--- config.mk ---
export PLATFORM = ihp-sg13g2
export DESIGN_NAME = hazard_ctrl_unit
export DESIGN_NICKNAME = d
export VERILOG_FILES = /design/src/rtl/hazard_ctrl_unit_pkg.sv /design/src/rtl/hazard_ctrl_unit_fwd_select.sv /design/src/rtl/hazard_ctrl_unit.sv
export SDC_FILE = /design/constraint.sdc
export NUM_CORES = 1
export LEC_CHECK = 0
export BUFFER_PORTS_ARGS = -buffer_cell sg13g2_buf_2
export CORE_AREA = 22 22 85 88
export CTS_CLUSTER_DIAMETER = 80
export DETAILED_ROUTE_END_ITERATION = 10
export DIE_AREA = 0 0 107 110
export RECOVER_POWER = 50
export SLEW_MARGIN = 30
export SYNTH_ARGS = -nofsm -noshare
export SYNTH_HDL_FRONTEND = slang
export SYNTH_HIERARCHICAL = 1
export SYNTH_SLANG_ARGS = --single-unit
--- constraint.sdc ---
create_clock -name clk -period 2 [get_ports clk]
set_clock_uncertainty 0.15 [all_clocks]
set_input_delay 0 -clock clk [delete_from_list [all_inputs] [get_ports clk]]
set_output_delay 0 -clock clk [all_outputs]
set_load 0.1 [all_outputs]
--- src/rtl/hazard_ctrl_unit_pkg.sv ---
// Shared definitions for the 5-stage pipeline hazard sequencer.
// Latency: n/a (types and constants only).
// Backpressure: n/a.
package hazard_ctrl_unit_pkg;

    // Sequencer states, 2-bit encoded.
    typedef enum logic [1:0] {
        RUN    = 2'd0,
        STALL  = 2'd1,
        DRAIN  = 2'd2,
        HALTED = 2'd3
    } hcu_state_e;

    // Operand source select latched into ID/EX.
    localparam logic [1:0] FWD_REG   = 2'd0;  // register file
    localparam logic [1:0] FWD_EXMEM = 2'd1;  // EX/MEM result
    localparam logic [1:0] FWD_MEMWB = 2'd2;  // MEM/WB result

endpackage

--- src/rtl/hazard_ctrl_unit_fwd_select.sv ---
// Operand forwarding select for one source register of the ID instruction.
// Latency: purely combinational, zero cycles.
// Backpressure: none; output follows inputs every cycle.
//
// Ports: i_src (source reg), i_ex_rd/i_ex_regwrite (EX producer),
//        i_mem_rd/i_mem_regwrite (MEM producer), o_fwd (FWD_* select).
module hazard_ctrl_unit_fwd_select
    import hazard_ctrl_unit_pkg::*;
#(
    parameter int REG_ADDR_W = 4
) (
    input  logic [REG_ADDR_W-1:0] i_src,
    input  logic [REG_ADDR_W-1:0] i_ex_rd,
    input  logic                  i_ex_regwrite,
    input  logic [REG_ADDR_W-1:0] i_mem_rd,
    input  logic                  i_mem_regwrite,
    output logic [1:0]            o_fwd
);

    logic w_ex_hit;
    logic w_mem_hit;

    // Register 0 is hardwired, so a write to it is never a real producer.
    assign w_ex_hit  = i_ex_regwrite  && (i_ex_rd  != '0) && (i_ex_rd  == i_src);
    assign w_mem_hit = i_mem_regwrite && (i_mem_rd != '0) && (i_mem_rd == i_src);

    // The younger producer (EX) holds the most recent value and wins.
    always_comb begin
        o_fwd = FWD_REG;
        if (w_ex_hit) begin
            o_fwd = FWD_EXMEM;
        end else if (w_mem_hit) begin
            o_fwd = FWD_MEMWB;
        end
    end

endmodule

--- src/rtl/hazard_ctrl_unit.sv ---
// Pipeline sequencer: load-use stalls, taken-branch flushes, HLT drain/halt, forwarding selects.
// Latency: control outputs are combinational on current state + ID/EX/MEM info; state advances per clk.
// Backpressure: stalls PC and IF/ID via enables; bubbles via ID/EX clear; HALTED freezes everything.
//
// Ports:
//   clk, rst_n                 clock, asynchronous active-low reset
//   id_rs/id_rt/id_uses_*      sources of the instruction in ID; id_hlt marks HLT
//   ex_rd/ex_regwrite/ex_memread   destination info of the instruction in EX
//   mem_rd/mem_regwrite        destination info of the instruction in MEM
//   mem_branch_taken           redirect resolved in MEM
//   pc_write_en, if_id_write_en, if_id_clear, id_ex_write_en, id_ex_clear, ex_mem_clear
//   forwardA/forwardB          operand selects (FWD_* encoding)
//   halted                     core halted (sticky until reset)
//   stall_cnt/flush_cnt        saturating event counters, present only with HAZARD_PERF_CNT_EN
module hazard_ctrl_unit
    import hazard_ctrl_unit_pkg::*;
#(
    parameter int REG_ADDR_W        = 4,
    parameter int LOAD_STALL_CYCLES = 1,
    parameter int DRAIN_CYCLES      = 3
) (
    input  logic                  clk,
    input  logic                  rst_n,
    input  logic [REG_ADDR_W-1:0] id_rs,
    input  logic [REG_ADDR_W-1:0] id_rt,
    input  logic                  id_uses_rs,
    input  logic                  id_uses_rt,
    input  logic                  id_hlt,
    input  logic [REG_ADDR_W-1:0] ex_rd,
    input  logic                  ex_regwrite,
    input  logic                  ex_memread,
    input  logic [REG_ADDR_W-1:0] mem_rd,
    input  logic                  mem_regwrite,
    input  logic                  mem_branch_taken,
    output logic                  pc_write_en,
    output logic                  if_id_write_en,
    output logic                  if_id_clear,
    output logic                  id_ex_write_en,
    output logic                  id_ex_clear,
    output logic                  ex_mem_clear,
    output logic [1:0]            forwardA,
    output logic [1:0]            forwardB,
    output logic                  halted
`ifdef HAZARD_PERF_CNT_EN
    ,
    output logic [15:0]           stall_cnt,
    output logic [15:0]           flush_cnt
`endif
);

    localparam int CNT_MAX = (DRAIN_CYCLES > LOAD_STALL_CYCLES) ? DRAIN_CYCLES : LOAD_STALL_CYCLES;
    localparam int CNT_W   = (CNT_MAX < 2) ? 1 : $clog2(CNT_MAX + 1);

    localparam logic [CNT_W-1:0] DRAIN_LOAD = CNT_W'(DRAIN_CYCLES);
    localparam logic [CNT_W-1:0] STALL_LOAD = CNT_W'(LOAD_STALL_CYCLES - 1);
    localparam logic [CNT_W-1:0] CNT_ONE    = CNT_W'(1);

    hcu_state_e       r_state;
    hcu_state_e       w_nxt_state;
    logic [CNT_W-1:0] r_cnt;
    logic [CNT_W-1:0] w_nxt_cnt;

    logic w_load_use;
    logic w_bubble;
    logic w_pc_we;
    logic w_if_id_we;
    logic w_if_id_clr;
    logic w_id_ex_we;
    logic w_id_ex_clr;
    logic w_ex_mem_clr;

    // ------------------------------------------------------------------
    // Forwarding selects
    // ------------------------------------------------------------------
    hazard_ctrl_unit_fwd_select #(.REG_ADDR_W(REG_ADDR_W)) u_fwd_rs (
        .i_src          (id_rs),
        .i_ex_rd        (ex_rd),
        .i_ex_regwrite  (ex_regwrite),
        .i_mem_rd       (mem_rd),
        .i_mem_regwrite (mem_regwrite),
        .o_fwd          (forwardA)
    );

    hazard_ctrl_unit_fwd_select #(.REG_ADDR_W(REG_ADDR_W)) u_fwd_rt (
        .i_src          (id_rt),
        .i_ex_rd        (ex_rd),
        .i_ex_regwrite  (ex_regwrite),
        .i_mem_rd       (mem_rd),
        .i_mem_regwrite (mem_regwrite),
        .o_fwd          (forwardB)
    );

    // A load in EX cannot forward in time; only real reads of a nonzero reg count.
    assign w_load_use = ex_memread && (ex_rd != '0) &&
                        ((id_uses_rs && (ex_rd == id_rs)) ||
                         (id_uses_rt && (ex_rd == id_rt)));

    // ------------------------------------------------------------------
    // Control outputs and next state. Outputs are Mealy so that a hazard
    // seen in ID takes effect in the same cycle.
    // ------------------------------------------------------------------
    always_comb begin
        w_nxt_state  = r_state;
        w_nxt_cnt    = r_cnt;
        w_bubble     = 1'b0;
        w_pc_we      = 1'b1;
        w_if_id_we   = 1'b1;
        w_if_id_clr  = 1'b0;
        w_id_ex_we   = 1'b1;
        w_id_ex_clr  = 1'b0;
        w_ex_mem_clr = 1'b0;

        if (r_state == HALTED) begin
            w_pc_we    = 1'b0;
            w_if_id_we = 1'b0;
            w_id_ex_we = 1'b0;
        end else if (mem_branch_taken) begin
            // Everything younger than MEM is on the wrong path, including
            // any pending stall or an HLT being drained.
            w_if_id_clr  = 1'b1;
            w_id_ex_clr  = 1'b1;
            w_ex_mem_clr = 1'b1;
            w_nxt_state  = RUN;
            w_nxt_cnt    = '0;
        end else if (r_state == DRAIN) begin
            // Fetch frozen and front end emptied; EX/MEM keeps retiring.
            w_pc_we     = 1'b0;
            w_if_id_clr = 1'b1;
            w_id_ex_clr = 1'b1;
            if (r_cnt <= CNT_ONE) begin
                w_nxt_state = HALTED;
                w_nxt_cnt   = '0;
            end else begin
                w_nxt_cnt = r_cnt - CNT_ONE;
            end
        end else if (id_hlt) begin
            w_pc_we     = 1'b0;
            w_if_id_clr = 1'b1;
            w_id_ex_clr = 1'b1;
            if (DRAIN_CYCLES == 0) begin
                w_nxt_state = HALTED;
                w_nxt_cnt   = '0;
            end else begin
                w_nxt_state = DRAIN;
                w_nxt_cnt   = DRAIN_LOAD;
            end
        end else if (r_state == STALL) begin
            w_pc_we     = 1'b0;
            w_if_id_we  = 1'b0;
            w_id_ex_clr = 1'b1;
            w_bubble    = 1'b1;
            if (r_cnt <= CNT_ONE) begin
                w_nxt_state = RUN;
                w_nxt_cnt   = '0;
            end else begin
                w_nxt_cnt = r_cnt - CNT_ONE;
            end
        end else if (w_load_use) begin
            // First bubble is inserted right away; extra ones come from STALL.
            w_pc_we     = 1'b0;
            w_if_id_we  = 1'b0;
            w_id_ex_clr = 1'b1;
            w_bubble    = 1'b1;
            if (LOAD_STALL_CYCLES > 1) begin
                w_nxt_state = STALL;
                w_nxt_cnt   = STALL_LOAD;
            end
        end
    end

    always_ff @(posedge clk or negedge rst_n) begin
        if (!rst_n) begin
            r_state <= RUN;
            r_cnt   <= '0;
        end else begin
            r_state <= w_nxt_state;
            r_cnt   <= w_nxt_cnt;
        end
    end

    assign pc_write_en    = w_pc_we;
    assign if_id_write_en = w_if_id_we;
    assign if_id_clear    = w_if_id_clr;
    assign id_ex_write_en = w_id_ex_we;
    assign id_ex_clear    = w_id_ex_clr;
    assign ex_mem_clear   = w_ex_mem_clr;
    assign halted         = (r_state == HALTED);

`ifdef HAZARD_PERF_CNT_EN
    // ------------------------------------------------------------------
    // Saturating event counters
    // ------------------------------------------------------------------
    logic [15:0] r_stall_cnt;
    logic [15:0] r_flush_cnt;

    always_ff @(posedge clk or negedge rst_n) begin
        if (!rst_n) begin
            r_stall_cnt <= '0;
            r_flush_cnt <= '0;
        end else begin
            if (w_bubble && (r_stall_cnt != 16'hFFFF)) begin
                r_stall_cnt <= r_stall_cnt + 16'd1;
            end
            if (mem_branch_taken && (r_flush_cnt != 16'hFFFF)) begin
                r_flush_cnt <= r_flush_cnt + 16'd1;
            end
        end
    end

    assign stall_cnt = r_stall_cnt;
    assign flush_cnt = r_flush_cnt;
`endif

endmodule

=== After elaboration in Yosys (flattened, before gate mapping) ===
Index checks and enable logic that the tools add are counted.

* RAM bits: 0
* Flip-flop bits (word level): 4
* Memory bits (read-only): 0
* Word-level logic and storage cells: 68
* Input port bits: 25
* Output and inout bits: 11
* Memories kept: 0
* Bits in latches: 0

* Add/sub/neg operators: 1
* Shift operators: 0
* Multiply operators: 0
* Bitwise gates (word level): 1
* Divide/modulo/power cells: 0
* Equality and inequality tests: 8
* Reductions and logical operators: 17
* Multiplexer cells: 38
* Magnitude comparators: 1

{| class="wikitable"
|+ Operators by type and width
! kind !! number
|-
| $mux W2 || 15
|-
| $mux W1 || 23
|-
| $eq A4 B4 Y1 || 4
|-
| $reduce_bool A4 Y1 || 3
|-
| $logic_and A1 B1 Y1 || 10
|-
| $eq A2 B2 Y1 const B || 2
|-
| $reduce_and A4 Y1 || 1
|-
| $ne A3 B2 Y1 const B || 1
|-
| $reduce_bool A3 Y1 || 1
|-
| $eq A2 B1 Y1 const B || 1
|-
| $le A2 B1 Y1 const B || 1
|-
| $reduce_and A2 Y1 || 1
|-
| $sub A2 B1 Y2 const B || 1
|-
| $logic_or A1 B1 Y1 || 1
|-
| $not A1 Y1 || 1
|}

=== Depth between registers and ports, before layout ===
Gate-level depths: netlist of run 1.

* Depth after elaboration: 10
* Mapped depth: 5
* Mapped depth without buffers: 5

=== Hierarchy ===
Netlist of run 1, hierarchy kept.

{| class="wikitable"
|+ By module, submodules not included
! module !! area an instance (µm²) !! instances !! seq. area each (µm²) !! cells each
|-
| hazard_ctrl_unit || 774.7 || 1 || 196.0 || 64
|-
| hazard_ctrl_unit_fwd_select || 214.1 || 2 || 0.0 || 18
|}

=== Worst setup path after synthesis of run 1 ===
OpenSTA, ideal clock, no wires.

* Kind: register to output
* Start point: reg r_state[0]
* End point: out pc_write_en
* Data arrival time: 2244 ps
* Path buffers: 0
* Cell stages (with the launch flop): 6
* Slack: -394 ps
* Required time: 1850 ps
* Path through: dfrbpq_1 inv_1 nor2_1 inv_1 nand2_1 o21ai_1

* Elaborated cells between the ends (all ways): 8
* Classes of those cells: eq/ne (3); mux (5)

{| class="wikitable"
|+ RTL lines
! item !! line !! RTL
|-
| start: declaration || hazard_ctrl_unit.sv:58 || <nowiki>hcu_state_e r_state;</nowiki>
|-
| start signal: assignment || hazard_ctrl_unit.sv:176 || <nowiki>r_state <= w_nxt_state;</nowiki>
|-
| $eq A2 B2 Y1 || - ||
|-
| net halted || hazard_ctrl_unit.sv:43 || <nowiki>output logic halted</nowiki>
|-
| $mux W1 || hazard_ctrl_unit.sv:113 || <nowiki>if (r_state == HALTED) begin</nowiki>
|-
| end: declaration || hazard_ctrl_unit.sv:35 || <nowiki>output logic pc_write_en,</nowiki>
|}

The timed path passes the listed nets, and every way through them passes these cells.

=== Worst setup path after layout of run 1 ===
* Start point: in id_hlt
* End point: out id_ex_clear

* Cells in the longest elaborated chain, start to end: 4

{| class="wikitable"
|+ Ends and longest elaborated chain
! item !! line !! RTL
|-
| start: declaration || hazard_ctrl_unit.sv:28 || <nowiki>input logic id_hlt,</nowiki>
|-
| $mux W1 || hazard_ctrl_unit.sv:136 || <nowiki>end else if (id_hlt) begin</nowiki>
|-
| $mux W1 || hazard_ctrl_unit.sv:125 || <nowiki>end else if (r_state == DRAIN) begin</nowiki>
|-
| $mux W1 || hazard_ctrl_unit.sv:117 || <nowiki>end else if (mem_branch_taken) begin</nowiki>
|-
| $mux W1 || hazard_ctrl_unit.sv:113 ||
|-
| end: declaration || hazard_ctrl_unit.sv:39 || <nowiki>output logic id_ex_clear,</nowiki>
|}

Every way passes these cells.

==> summary.md, run 1 <==
| Metric | Value |
|---|---|
| Status | `completed` |
| Final net count | `approximately 170` |
| Lkg Pwr | `between 150 and 200 nW` |
| Max Freq | `between 800 and 900 MHz` |
| Site Rows | `17` |
| Max-slew headroom | `between 80 and 90%` |
| Top-level I/O count | `36` |
| Combinational power share | `44.7%` |
| Gp weighted congestion | `about 0.60` |
| Yosys cell types | `25` |
| GRT overflow | `0` |
| Vias in the first global route | `around 830` |
| Largest net degree at the start of global routing | `9` |
| Xor and xnor fraction of the mapped netlist area | `between 20% and 30%` |
| CP cell instances | `dlygate4sd3_1 > buf_2 > nor3_1 > nand2_1 > a21oi_1 > a21oi_1 > buf_2` |
| DR WL Metal4 | `~10 um` |
| Compound-cell area share of the yosys netlist | `around a fifth` |
| PD cells | `200.2 mW/mm^2` |
| Sequential area share after synthesis | `between 10% and 20%` |
| Crit end category | `primary output` |
| Slowest cell on the critical path | `dlygate4sd3_1` |
| Post-Syn Nets | `~130` |
| RSZ-0062 raised after global routing | `no` |
| Netlist Area Pre-Place | `approximately 0.0012 sq mm` |
| Max-fanout violation count | `0` |
| CTS clk-pin slew, worst paths | `around 0.030 ns` |
| Inserted Clock Buffers | `3` |
| Non-filler cells, final | `about 140` |
| Die footprint | `roughly 0.012 sq mm` |
| Post-synthesis mux area share | `0%` |
| Area growth syn-to-layout | `30.17%` |
| Largest family of logic cells by synthesized area | `simple AND/OR/NAND/NOR gates` |
| Via/cell ratio | `roughly 5.7` |
| Endpoints failing hold | `0` |
| Max Cap Viol | `0` |
| Share of cells above drive strength 1 | `30.43%` |
| Total track usage | `between 3 and 4%` |
| Final period util | `58.42%` |
| Later-pin clock latency in the skew report | `0.13 ns` |
| Simple-gate share of the synthesized area | `38.01%` |
| Crit path launch type | `primary input` |
| Clk root buf | `buf_2` |
| Switching share of power | `between 30 and 40%` |
| Peak supply drop | `0.002038 V` |
| CTS tree | `built` |
| Area leader, netlist | `dfrbpq_1` |
| Post-Place Cells | `around 130` |
| Area contributors post-synth | `dfrbpq_1 16%, xnor2_1 14%, o21ai_1 9.1%, xor2_1 6.0%, nand2_1 4.8%` |
| Initial Utilization | `between 20% and 30%` |
| Post-Route WL | `around 3200 um` |
| Mapped Avg Cell Area | `between 10 and 15 sq um` |
| Post-CTS Setup Bufs | `0` |
| Internal | `between 150 and 200 uW` |
| Post-DP HPWL | `roughly 2800 um` |
| CP arrival | `approximately 1.0 ns` |
| Final ANT Viol Nets | `0` |
| Final Critical Period | `about 1.2 ns` |
| Global-route wire length before repair | `between 5000 and 6000 um` |
| TNS Setup | `0 ns` |
| Sw power | `~110 uW` |
| Worst Path Required | `between 1.5 and 2 ns` |
| Tapcells | `0` |
| Port Buffers | `35` |
| Final setup viols | `0` |
| Clk network pwr share | `between 10% and 20%` |
| Drt pass-1 iters | `4` |
| Synth Register Bits | `4` |
| Worst Tran Pin Value | `roughly 0.42 ns` |
| FILL cells | `269` |
| DIE HEIGHT | `110 um` |
| Crit Path Class | `in -> out` |
| Initial antenna violation count | `0` |
| N_diodes | `0` |
| Number of synthesis warnings | `5` |
| Cells after Synth | `100` |
| Die W | `between 100 and 150 um` |
| DRC | `0` |
| WL per Instance | `roughly 23 um` |
| Final Util | `roughly 39%` |
| Max H-tree Level | `1` |
| Crit path largest cell delay | `roughly 0.36 ns` |
| Core footprint | `between 0.004 and 0.005 sq mm` |
| Metal3 routed WL | `1457 um` |
| Yosys top cell area share | `between 15 and 20%` |
| Via Count | `slightly below 800` |
| Register share of total power | `between 30% and 40%` |
| Routed Metal2 length | `around 1700 um` |
| Clock Sink Count | `4` |
| Initial DRC count | `56` |
| Slew Viols, Final | `0` |
| Clk buf depth | `2` |
| CP max FO | `6` |
| Worst Hold Class | `in -> reg` |
critical path: cells and delay by family:
kind / cells / cell delay, ns
AOI/OAI and AO/OA: 2 / 0.14
buffers and inverters: 3 / 0.66
and+or+nand+nor: 2 / 0.21
synthesized netlist by cell type:
library cell	number
buf_1	2
and4_1	3
a21oi_1	4
inv_1	10
nand2_1	8
nor4_1	1
or3_1	3
nor4_2	2
and2_1	2
xor2_1	5
dfrbpq_1	4
nor3_2	2
a221oi_1	3
nor2_1	4
nor2b_1	5
nand4_1	3
or2_1	3
nand2b_1	1
xnor2_1	12
a22oi_1	1
nor3_1	6
buf_2	1
or4_1	1
o21ai_1	12
a21o_1	2
flip-flops by register name (all words and copies together) (netlist names):
signal,count
r_cnt,2
r_state,2
power groups by stage:
stage | logic [mW] | registers (mW) | clock network, mW
floorplan | 0.0913 | 0.124 | 0
global placement | 0.135 | 0.126 | 0
detailed placement | 0.138 | 0.126 | 0
CTS | 0.141 | 0.125 | 0.0494
global route | 0.152 | 0.126 | 0.0553
finish | 0.140 | 0.125 | 0.0483
layer usage:
metal	up-vias	share of wire (%)	GRT usage (%)
Metal1	429	-	-
Metal2	347	54	9.314
Metal3	6	46	6.369
Metal4	0	0.31	0
Metal5	-	0	0
layout make-up:
class,instances,area [sq um],share of cell area (%)
Inverter,10,56.25,3.592
Clock buffer,3,27.22,1.738
Timing Repair Buffer,38,353.8,22.60
Multi-Input combinational cell,83,932.6,59.56
Sequential cell,4,196.0,12.51
cell families (layout without fill, tap and decap cells):
logic type | Yosys count | count (layout)
buf+inv | 13 | 51
xor+xnor | 17 | 17
compound gates | 22 | 22
flops | 4 | 4
simple gates | 44 | 44
worst paths after layout:
kind	start	to	slack [ns]	cells after the start
min	mem_branch_taken	r_state[1]	0.04	3
max reg2reg	r_cnt[1]	r_cnt[1]	1.12	4
min reg2reg	r_state[1]	r_state[1]	0.19	2
max in group asynchronous	rst_n	r_cnt[0]	1.37	2
min in group asynchronous	rst_n	r_state[0]	0.31	2
max	id_hlt	id_ex_clear	0.83	7
through the flow:
step | worst slack (ns) | total power [mW] | instance area [sq um] | hold WS, ns
finish | 0.8317 | 0.3135 | 1566 | 0.04189
global route | 0.7661 | 0.3326 | 1566 | 0.05122
CTS | 0.8250 | 0.3152 | 1569 | 0.04262
detailed placement | 0.9897 | 0.2641 | 1510 | 0.05083
global placement | 1.020 | 0.2605 | 1510 | 0.04742
floorplan | 0.2693 | 0.2155 | 1208 | -0.05299
layout by cell type, fill, tap and decap left out, types with 3 or more instances in the layout:
master / instances
nand4_1: 3
nor2b_1: 5
buf_2: 36
nand2_1: 8
xnor2_1: 12
nor2_1: 3
a221oi_1: 3
buf_1: 3
xor2_1: 5
or2_1: 3
inv_1: 9
a21oi_1: 4
and4_1: 3
o21ai_1: 12
dfrbpq_1: 4
nor3_1: 6
or3_1: 3
repair_timing:
| action | CTS | global route |
|---|---|---|
| gates resized for setup | 0 | 0 |
| hold endpoints to repair | 7 | 0 |
| hold buffers | 2 | 0 |
Power figures use the tool's default switching activity.
==> run 2, diff against run 1 <==
- clock period: 2 -> 1.15 ns (I/O delays scaled with it)
==> run 2 against run 1 <==
Effect of this change:
- total power increased by 80%
- cell count increased by 0.72%
- global-route usage increased by 0.21 points
- flip-flop and latch count unchanged
- non-clock buffer count unchanged
- first-iteration DRC count increased by 55%
- utilization increased by 0.76 points
- count of clock-buffer cells in the layout increased by 1
- clock power increased by 99%
- critical path depth decreased by 2
- combinational power increased by 77%
- critical endpoint is now if_id_write_en
==> summary.md, run 2 (synthesized netlist as in run 1, its figures left out) <==
| Metric | Value |
|---|---|
| Status | `completed (unchanged)` |
| Clk root buf | `buf_2 (unchanged)` |
| Post-Place Cells | `133 (unchanged)` |
| Peak supply drop | `0.001219 V (was 0.002038 V)` |
| Final Critical Period | `slightly above 1 ns` |
| Final setup viols | `0 (unchanged)` |
| Gp weighted congestion | `0.5985 (was 0.5970)` |
| Inserted Clock Buffers | `3 (unchanged)` |
| Die footprint | `0.01177 sq mm (unchanged)` |
| Crit Path Class | `reg -> out (was in -> out)` |
| Global-route wire length before repair | `5277 um (was 5018 um)` |
| Largest net degree at the start of global routing | `9 (unchanged)` |
| Final net count | `165 (unchanged)` |
| Final Util | `39.52% (was 38.75%)` |
| Total track usage | `4.052% (was 3.846%)` |
| Buf/Inv on CP | `2 (was 3)` |
| Worst Tran Pin Value | `0.4195 ns (was 0.4197 ns)` |
| End point of the critical path | `if_id_write_en (was id_ex_clear)` |
| PD cells | `354.1 mW/mm^2 (was 200.2 mW/mm^2)` |
| RSZ-0062 raised after global routing | `no (unchanged)` |
| CP max FO | `6 (unchanged)` |
| N_diodes | `0 (unchanged)` |
| CP arrival | `0.89 ns (was 1.02 ns)` |
| Final ANT Viol Nets | `0 (unchanged)` |
| Worst Hold Class | `in -> reg (unchanged)` |
| Via/cell ratio | `5.604 (was 5.667)` |
| Slowest cell on the critical path | `dfrbpq_2 (was dlygate4sd3_1)` |
| CP cell instances | `inv_2 > nor2_2 > or2_1 > o21ai_1 > buf_2 (was dlygate4sd3_1 > buf_2 > nor3_1 > nand2_1 > a21oi_1 > a21oi_1 > buf_2)` |
| Initial DRC count | `87 (was 56)` |
| WP depth | `5 (was 7)` |
| Post-Route WL | `3315 um (was 3199 um)` |
| Slew Viols, Final | `0 (unchanged)` |
| Initial Utilization | `29.77% (unchanged)` |
| CTS clk-pin slew, worst paths | `0.03 ns (about the same)` |
| Non-filler cells, final | `139 (was 138)` |
| Worst Hold Launch | `mem_branch_taken (unchanged)` |
| Site Rows | `17 (unchanged)` |
| DRC | `0 (unchanged)` |
| Post-DP HPWL | `2866 um (was 2833 um)` |
| Crit path launch type | `flip-flop (was primary input)` |
| Max-fanout violation count | `0 (unchanged)` |
| Max-slew headroom | `83.27% (was 83.26%)` |
| DIE HEIGHT | `110 um (unchanged)` |
| Commonest non-fill, non-tap cells in the layout | `34 x buf_2, 12 x o21ai_1, 12 x xnor2_1, 7 x nand2_1 (was 36 x buf_2, 12 x o21ai_1, 12 x xnor2_1, 9 x inv_1, 8 x nand2_1)` |
| Top-level I/O count | `36 (unchanged)` |
| Power, Total | `565.4 uW (was 313.5 uW)` |
| Port Buffers | `35 (unchanged)` |
| Largest regs | `r_cnt x2, r_state x2 (unchanged)` |
| Max H-tree Level | `1 (unchanged)` |
| Delay-heaviest family, CP | `buffers and inverters (unchanged)` |
| Final period util | `90.23%` |
| Lkg Pwr | `157.1 nW (was 162.3 nW)` |
| Commonest non-fill, non-tap cell in the layout | `buf_2 (unchanged)` |
| Tapcells | `0 (unchanged)` |
| Drt pass-1 iters | `4 (unchanged)` |
| RR Endpoint | `r_cnt[1] (unchanged)` |
| Max Cap Viol | `0 (unchanged)` |
| GRT overflow | `0 (unchanged)` |
| TNS Setup | `0 ns (unchanged)` |
| Max Freq | `about 960 MHz` |
| Worst Path Required | `1.00 ns (was 1.85 ns)` |
| Share of cells above drive strength 1 | `33.81% (was 30.43%)` |
| Via Count | `779 (was 782)` |
| Die W | `107 um (unchanged)` |
| Final worst slack | `0.1123 ns (was 0.8317 ns)` |
| Clk buf depth | `2 (unchanged)` |
| Crit end category | `primary output (unchanged)` |
| FF-to-FF path depth | `4 (unchanged)` |
| Worst slack, placed | `0.1395 ns (was 0.9897 ns)` |
| Initial antenna violation count | `0 (unchanged)` |
| R2R Setup Slk | `0.25 ns (was 1.12 ns)` |
| FF-to-FF Start | `r_cnt[1] (unchanged)` |
| Area growth syn-to-layout | `32.73% (was 30.17%)` |
| Vias in the first global route | `828 (was 832)` |
| WL per Instance | `23.85 um (was 23.18 um)` |
| Endpoints failing hold | `0 (unchanged)` |
| CTS tree | `built (unchanged)` |
| Clock Sink Count | `4 (unchanged)` |
| Core footprint | `0.004041 sq mm (unchanged)` |
| Crit. Startpoint | `r_state[1] (was id_hlt)` |
| Later-pin clock latency in the skew report | `0.14 ns (was 0.13 ns)` |
| Crit path largest cell delay | `0.22 ns (was 0.36 ns)` |
run 2: cell count changes in the layout (fill, tap and decap cells not counted), sizes merged:
cell / before / now
buf: 39 / 40
run 2: metrics by stage:
step	hold WS [ns]	instance area, sq um
after floorplan	-0.05299	1228
after global placement	0.04740	1530
after detailed placement	0.05171	1530
after CTS	0.05823	1597
after global routing	0.08899	1597
final	0.06000	1597
run 2: where the power goes:
group          internal (mW)  total, mW  switching, mW
clock network         0.0606     0.0963         0.0355
logic                 0.0911      0.248          0.157
registers              0.208      0.221         0.0131
total                  0.360      0.565          0.206
run 2: metal layers:
| layer | wire length [um] | vias up | track usage (%) |
|---|---|---|---|
| Metal1 | - | 430 | - |
| Metal2 | 1838 | 339 | 10.13 |
| Metal3 | 1444 | 10 | 6.465 |
| Metal4 | 32 | 0 | 0 |
| Metal5 | 0 | - | 0 |
run 2: how the worst min path moves through the flow:
stage | cells past startpoint | endpoint
2_1_floorplan | 0 | r_cnt[0]
3_3_place_gp | 1 | r_cnt[0]
3_5_place_dp | 1 | r_state[1]
4_1_cts | 4 | r_cnt[1]
5_1_grt | 3 | r_state[1]
6_report | 3 | r_state[1]
run 2: worst register-to-register path, stage delays in order (launching register included):
cell and delay (ns):
dfrbpq_1 0.22, nor2b_1 0.16, o21ai_1 0.09, a21o_1 0.12, o21ai_1 0.04
run 2: final cells by class:
type | count | area, sq um
fillers | 280 | 2444
multi-input cells | 83 | 936.2
repair buffers | 38 | 357.4
flip-flops and latches | 4 | 199.6
inverters | 10 | 68.95
clock buffers | 4 | 34.47
run 2: timing repair:
action | 4_1_cts | 5_1_grt
gates resized for setup | 0 | 1
endpoints found under the hold margin | 7 | 0
setup buffers | 0 | 0
hold buffers | 2 | 0
endpoints found under the setup margin | 0 | 1
==> run 3, diff against run 2 <==
- clock period: 1.15 -> 1 ns (I/O delays scaled with it)
==> run 3 against run 2 <==
Effect of this change:
- the run now ends with negative setup slack unresolved
- first-iteration DRC count shrank 37%
- critical path type unchanged
- register-to-register slack lost 0.21 ns
- flip-flop and latch count is the same
==> summary.md, run 3 (synthesized netlist as in run 1, its figures left out) <==
| Metric | Value |
|---|---|
| Max Cap Viol | `0 (unchanged)` |
| Placed cell areas | `0.001827 sq mm (was 0.001530 sq mm)` |
| Core footprint | `0.004041 sq mm (unchanged)` |
| Post-Route WL | `3869 um (was 3315 um)` |
| Port Buffers | `35 (unchanged)` |
| FF-to-FF path depth | `5 (was 4)` |
| WP depth | `5 (unchanged)` |
| Site Rows | `17 (unchanged)` |
| Busiest grt layer | `Metal2 (unchanged)` |
| Post-DP HPWL | `3040 um (was 2866 um)` |
| Worst slack, placed | `0.007128 ns (was 0.1395 ns)` |
| WHS Path Cells | `3 (unchanged)` |
| GRT overflow | `0 (unchanged)` |
| Final setup viols | `2 (was 0)` |
| CP max FO | `5 (was 6)` |
| Later-pin clock latency in the skew report | `0.14 ns (about the same)` |
| Gp weighted congestion | `0.5790 (was 0.5985)` |
| Worst Path Required | `0.85 ns (was 1.00 ns)` |
| Tapcells | `0 (unchanged)` |
| FILL cells | `238 (was 280)` |
| Cell area after layout | `0.002070 sq mm (was 0.001597 sq mm)` |
| Grt Metal4 use | `0.3676% (was 0%)` |
| Non-filler cells, final | `157 (was 139)` |
| RSZ-0062 raised after global routing | `yes (was no)` |
| Slew Viols, Final | `0 (unchanged)` |
| Largest regs | `r_cnt x2, r_state x2 (unchanged)` |
| Area growth syn-to-layout | `72.10% (was 32.73%)` |
| N_diodes | `0 (unchanged)` |
| Clk buf depth | `2 (unchanged)` |
| Final worst slack | `-0.03920 ns (was 0.1123 ns)` |
| End point of the critical path | `if_id_write_en (unchanged)` |
| Via/cell ratio | `5.656 (was 5.604)` |
| Worst hold slack | `0.08453 ns (was 0.06000 ns)` |
| Final Critical Period | `roughly 1.0 ns` |
| WL per Instance | `24.64 um (was 23.85 um)` |
| Post-Place Cells | `141 (was 133)` |
| Delay-heaviest family, CP | `flip-flops (was buffers and inverters)` |
| Worst Tran Pin Value | `0.2203 ns (was 0.4195 ns)` |
| Total track usage | `4.538% (was 4.052%)` |
| FF-to-FF Start | `r_state[0] (was r_cnt[1])` |
| Endpoints failing hold | `0 (unchanged)` |
| Commonest non-fill, non-tap cells in the layout | `29 x buf_2, 16 x buf_1, 12 x o21ai_1, 12 x xnor2_1, 7 x nand2_1 (was 34 x buf_2, 12 x o21ai_1, 12 x xnor2_1, 7 x nand2_1)` |
| Max Freq | `about 960 MHz` |
| Initial DRC count | `55 (was 87)` |
| Vias in the first global route | `929 (was 828)` |
| CP cell instances | `inv_4 > nor2_2 > or2_1 > o21ai_1 > buf_16 (was inv_2 > nor2_2 > or2_1 > o21ai_1 > buf_2)` |
| Metal2 usage | `11.40% (was 10.13%)` |
| Clk root buf | `buf_2 (unchanged)` |
| Inserted Clock Buffers | `3 (unchanged)` |
| Lkg Pwr | `141.7 nW (was 157.1 nW)` |
| Final period util | `103.9%` |
| Crit. Startpoint | `r_state[1] (unchanged)` |
| Max H-tree Level | `1 (unchanged)` |
| Final ANT Viol Nets | `0 (unchanged)` |
| Crit end category | `primary output (unchanged)` |
| Crit Path Class | `reg -> out (unchanged)` |
| CP arrival | `0.89 ns (about the same)` |
| Slowest cell on the critical path | `dfrbpq_2 (unchanged)` |
| Final net count | `183 (was 165)` |
| Largest net degree at the start of global routing | `9 (unchanged)` |
| Peak supply drop | `0.001736 V (was 0.001219 V)` |
| Status | `finished, violations left (was completed)` |
| Initial Utilization | `29.77% (unchanged)` |
| Crit path largest cell delay | `0.23 ns (was 0.22 ns)` |
| DRC | `0 (unchanged)` |
| Max-slew headroom | `91.21% (was 83.27%)` |
| R2R Setup Slk | `0.04 ns (was 0.25 ns)` |
| Die W | `107 um (unchanged)` |
| DIE HEIGHT | `110 um (unchanged)` |
| Initial antenna violation count | `0 (unchanged)` |
| CTS clk-pin slew, worst paths | `0.03 ns (about the same)` |
| Commonest non-fill, non-tap cell in the layout | `buf_2 (unchanged)` |
| Max-fanout violation count | `0 (unchanged)` |
| Clock Sink Count | `4 (unchanged)` |
| Drt pass-1 iters | `4 (unchanged)` |
| Via Count | `888 (was 779)` |
| Top-level I/O count | `36 (unchanged)` |
| Share of cells above drive strength 1 | `36.31% (was 33.81%)` |
| Metal3 usage | `6.911% (was 6.465%)` |
| PD cells | `359.3 mW/mm^2 (was 354.1 mW/mm^2)` |
| Buf/Inv on CP | `2 (unchanged)` |
| Global-route wire length before repair | `5868 um (was 5277 um)` |
| CTS tree | `built (unchanged)` |
| Crit path launch type | `flip-flop (unchanged)` |
| Violated checks | `negative setup slack` |
| Power, Total | `743.8 uW (was 565.4 uW)` |
| Worst Hold Class | `in -> reg (unchanged)` |
| RR Endpoint | `r_cnt[0] (was r_cnt[1])` |
| Die footprint | `0.01177 sq mm (unchanged)` |
| Worst Hold Launch | `mem_branch_taken (unchanged)` |
## run 3: cell count changes in the layout (fill, tap and decap cells not counted), sizes merged
cell         before  now
buf              40   57
dlygate4sd3       2    3
## run 3: metrics by stage
| stage | setup TNS (ns) | utilization (%) |
|---|---|---|
| 2_1_floorplan | -2.305 | - |
| 3_3_place_gp | 0 | 45.22 |
| 3_5_place_dp | 0 | 45.22 |
| 4_1_cts | -0.04221 | 50.07 |
| 5_1_grt | -0.3264 | 51.23 |
| 6_report | -0.07187 | 51.23 |
## run 3: worst min-delay path by stage
stage / to / slack (ns)
after CTS: r_state[1] / 0.07
after detailed placement: r_cnt[1] / 0.05
after global routing: r_state[1] / 0.11
after floorplan: r_cnt[0] / -0.05
final: r_state[1] / 0.08
after global placement: r_cnt[0] / 0.05
## run 3: worst min-delay path, delay by kind of cell
family	cells	cell delay, ns
compound gates	1	0.10
buf+inv	2	0.24
## run 3: layout make-up
class                      count  area [sq um]  area share [%]
clock buffer                   4         34.47           1.665
multi-input combinational     83         961.6           46.45
timing repair buffer          56         798.3           38.56
sequential                     4         199.6           9.641
inverter                      10         76.20           3.681
## run 3: what timing repair did
item,CTS,global route
setup buffers,10,0
hold buffers,3,0
setup endpoints to repair,4,10
pin swaps,5,2
gates cloned,0,0
hold endpoints to repair,6,0
gates resized for setup,4,10
## run 3: layer usage
metal,vias up,routed length [um]
Metal2,396,2140
Metal1,470,-
Metal5,-,0
Metal3,22,1583
Metal4,0,146
## run 3: power breakdown
part | internal (mW) | switching (mW)
clock | 0.0698 | 0.0456
sequential | 0.239 | 0.0150
combinational | 0.171 | 0.203
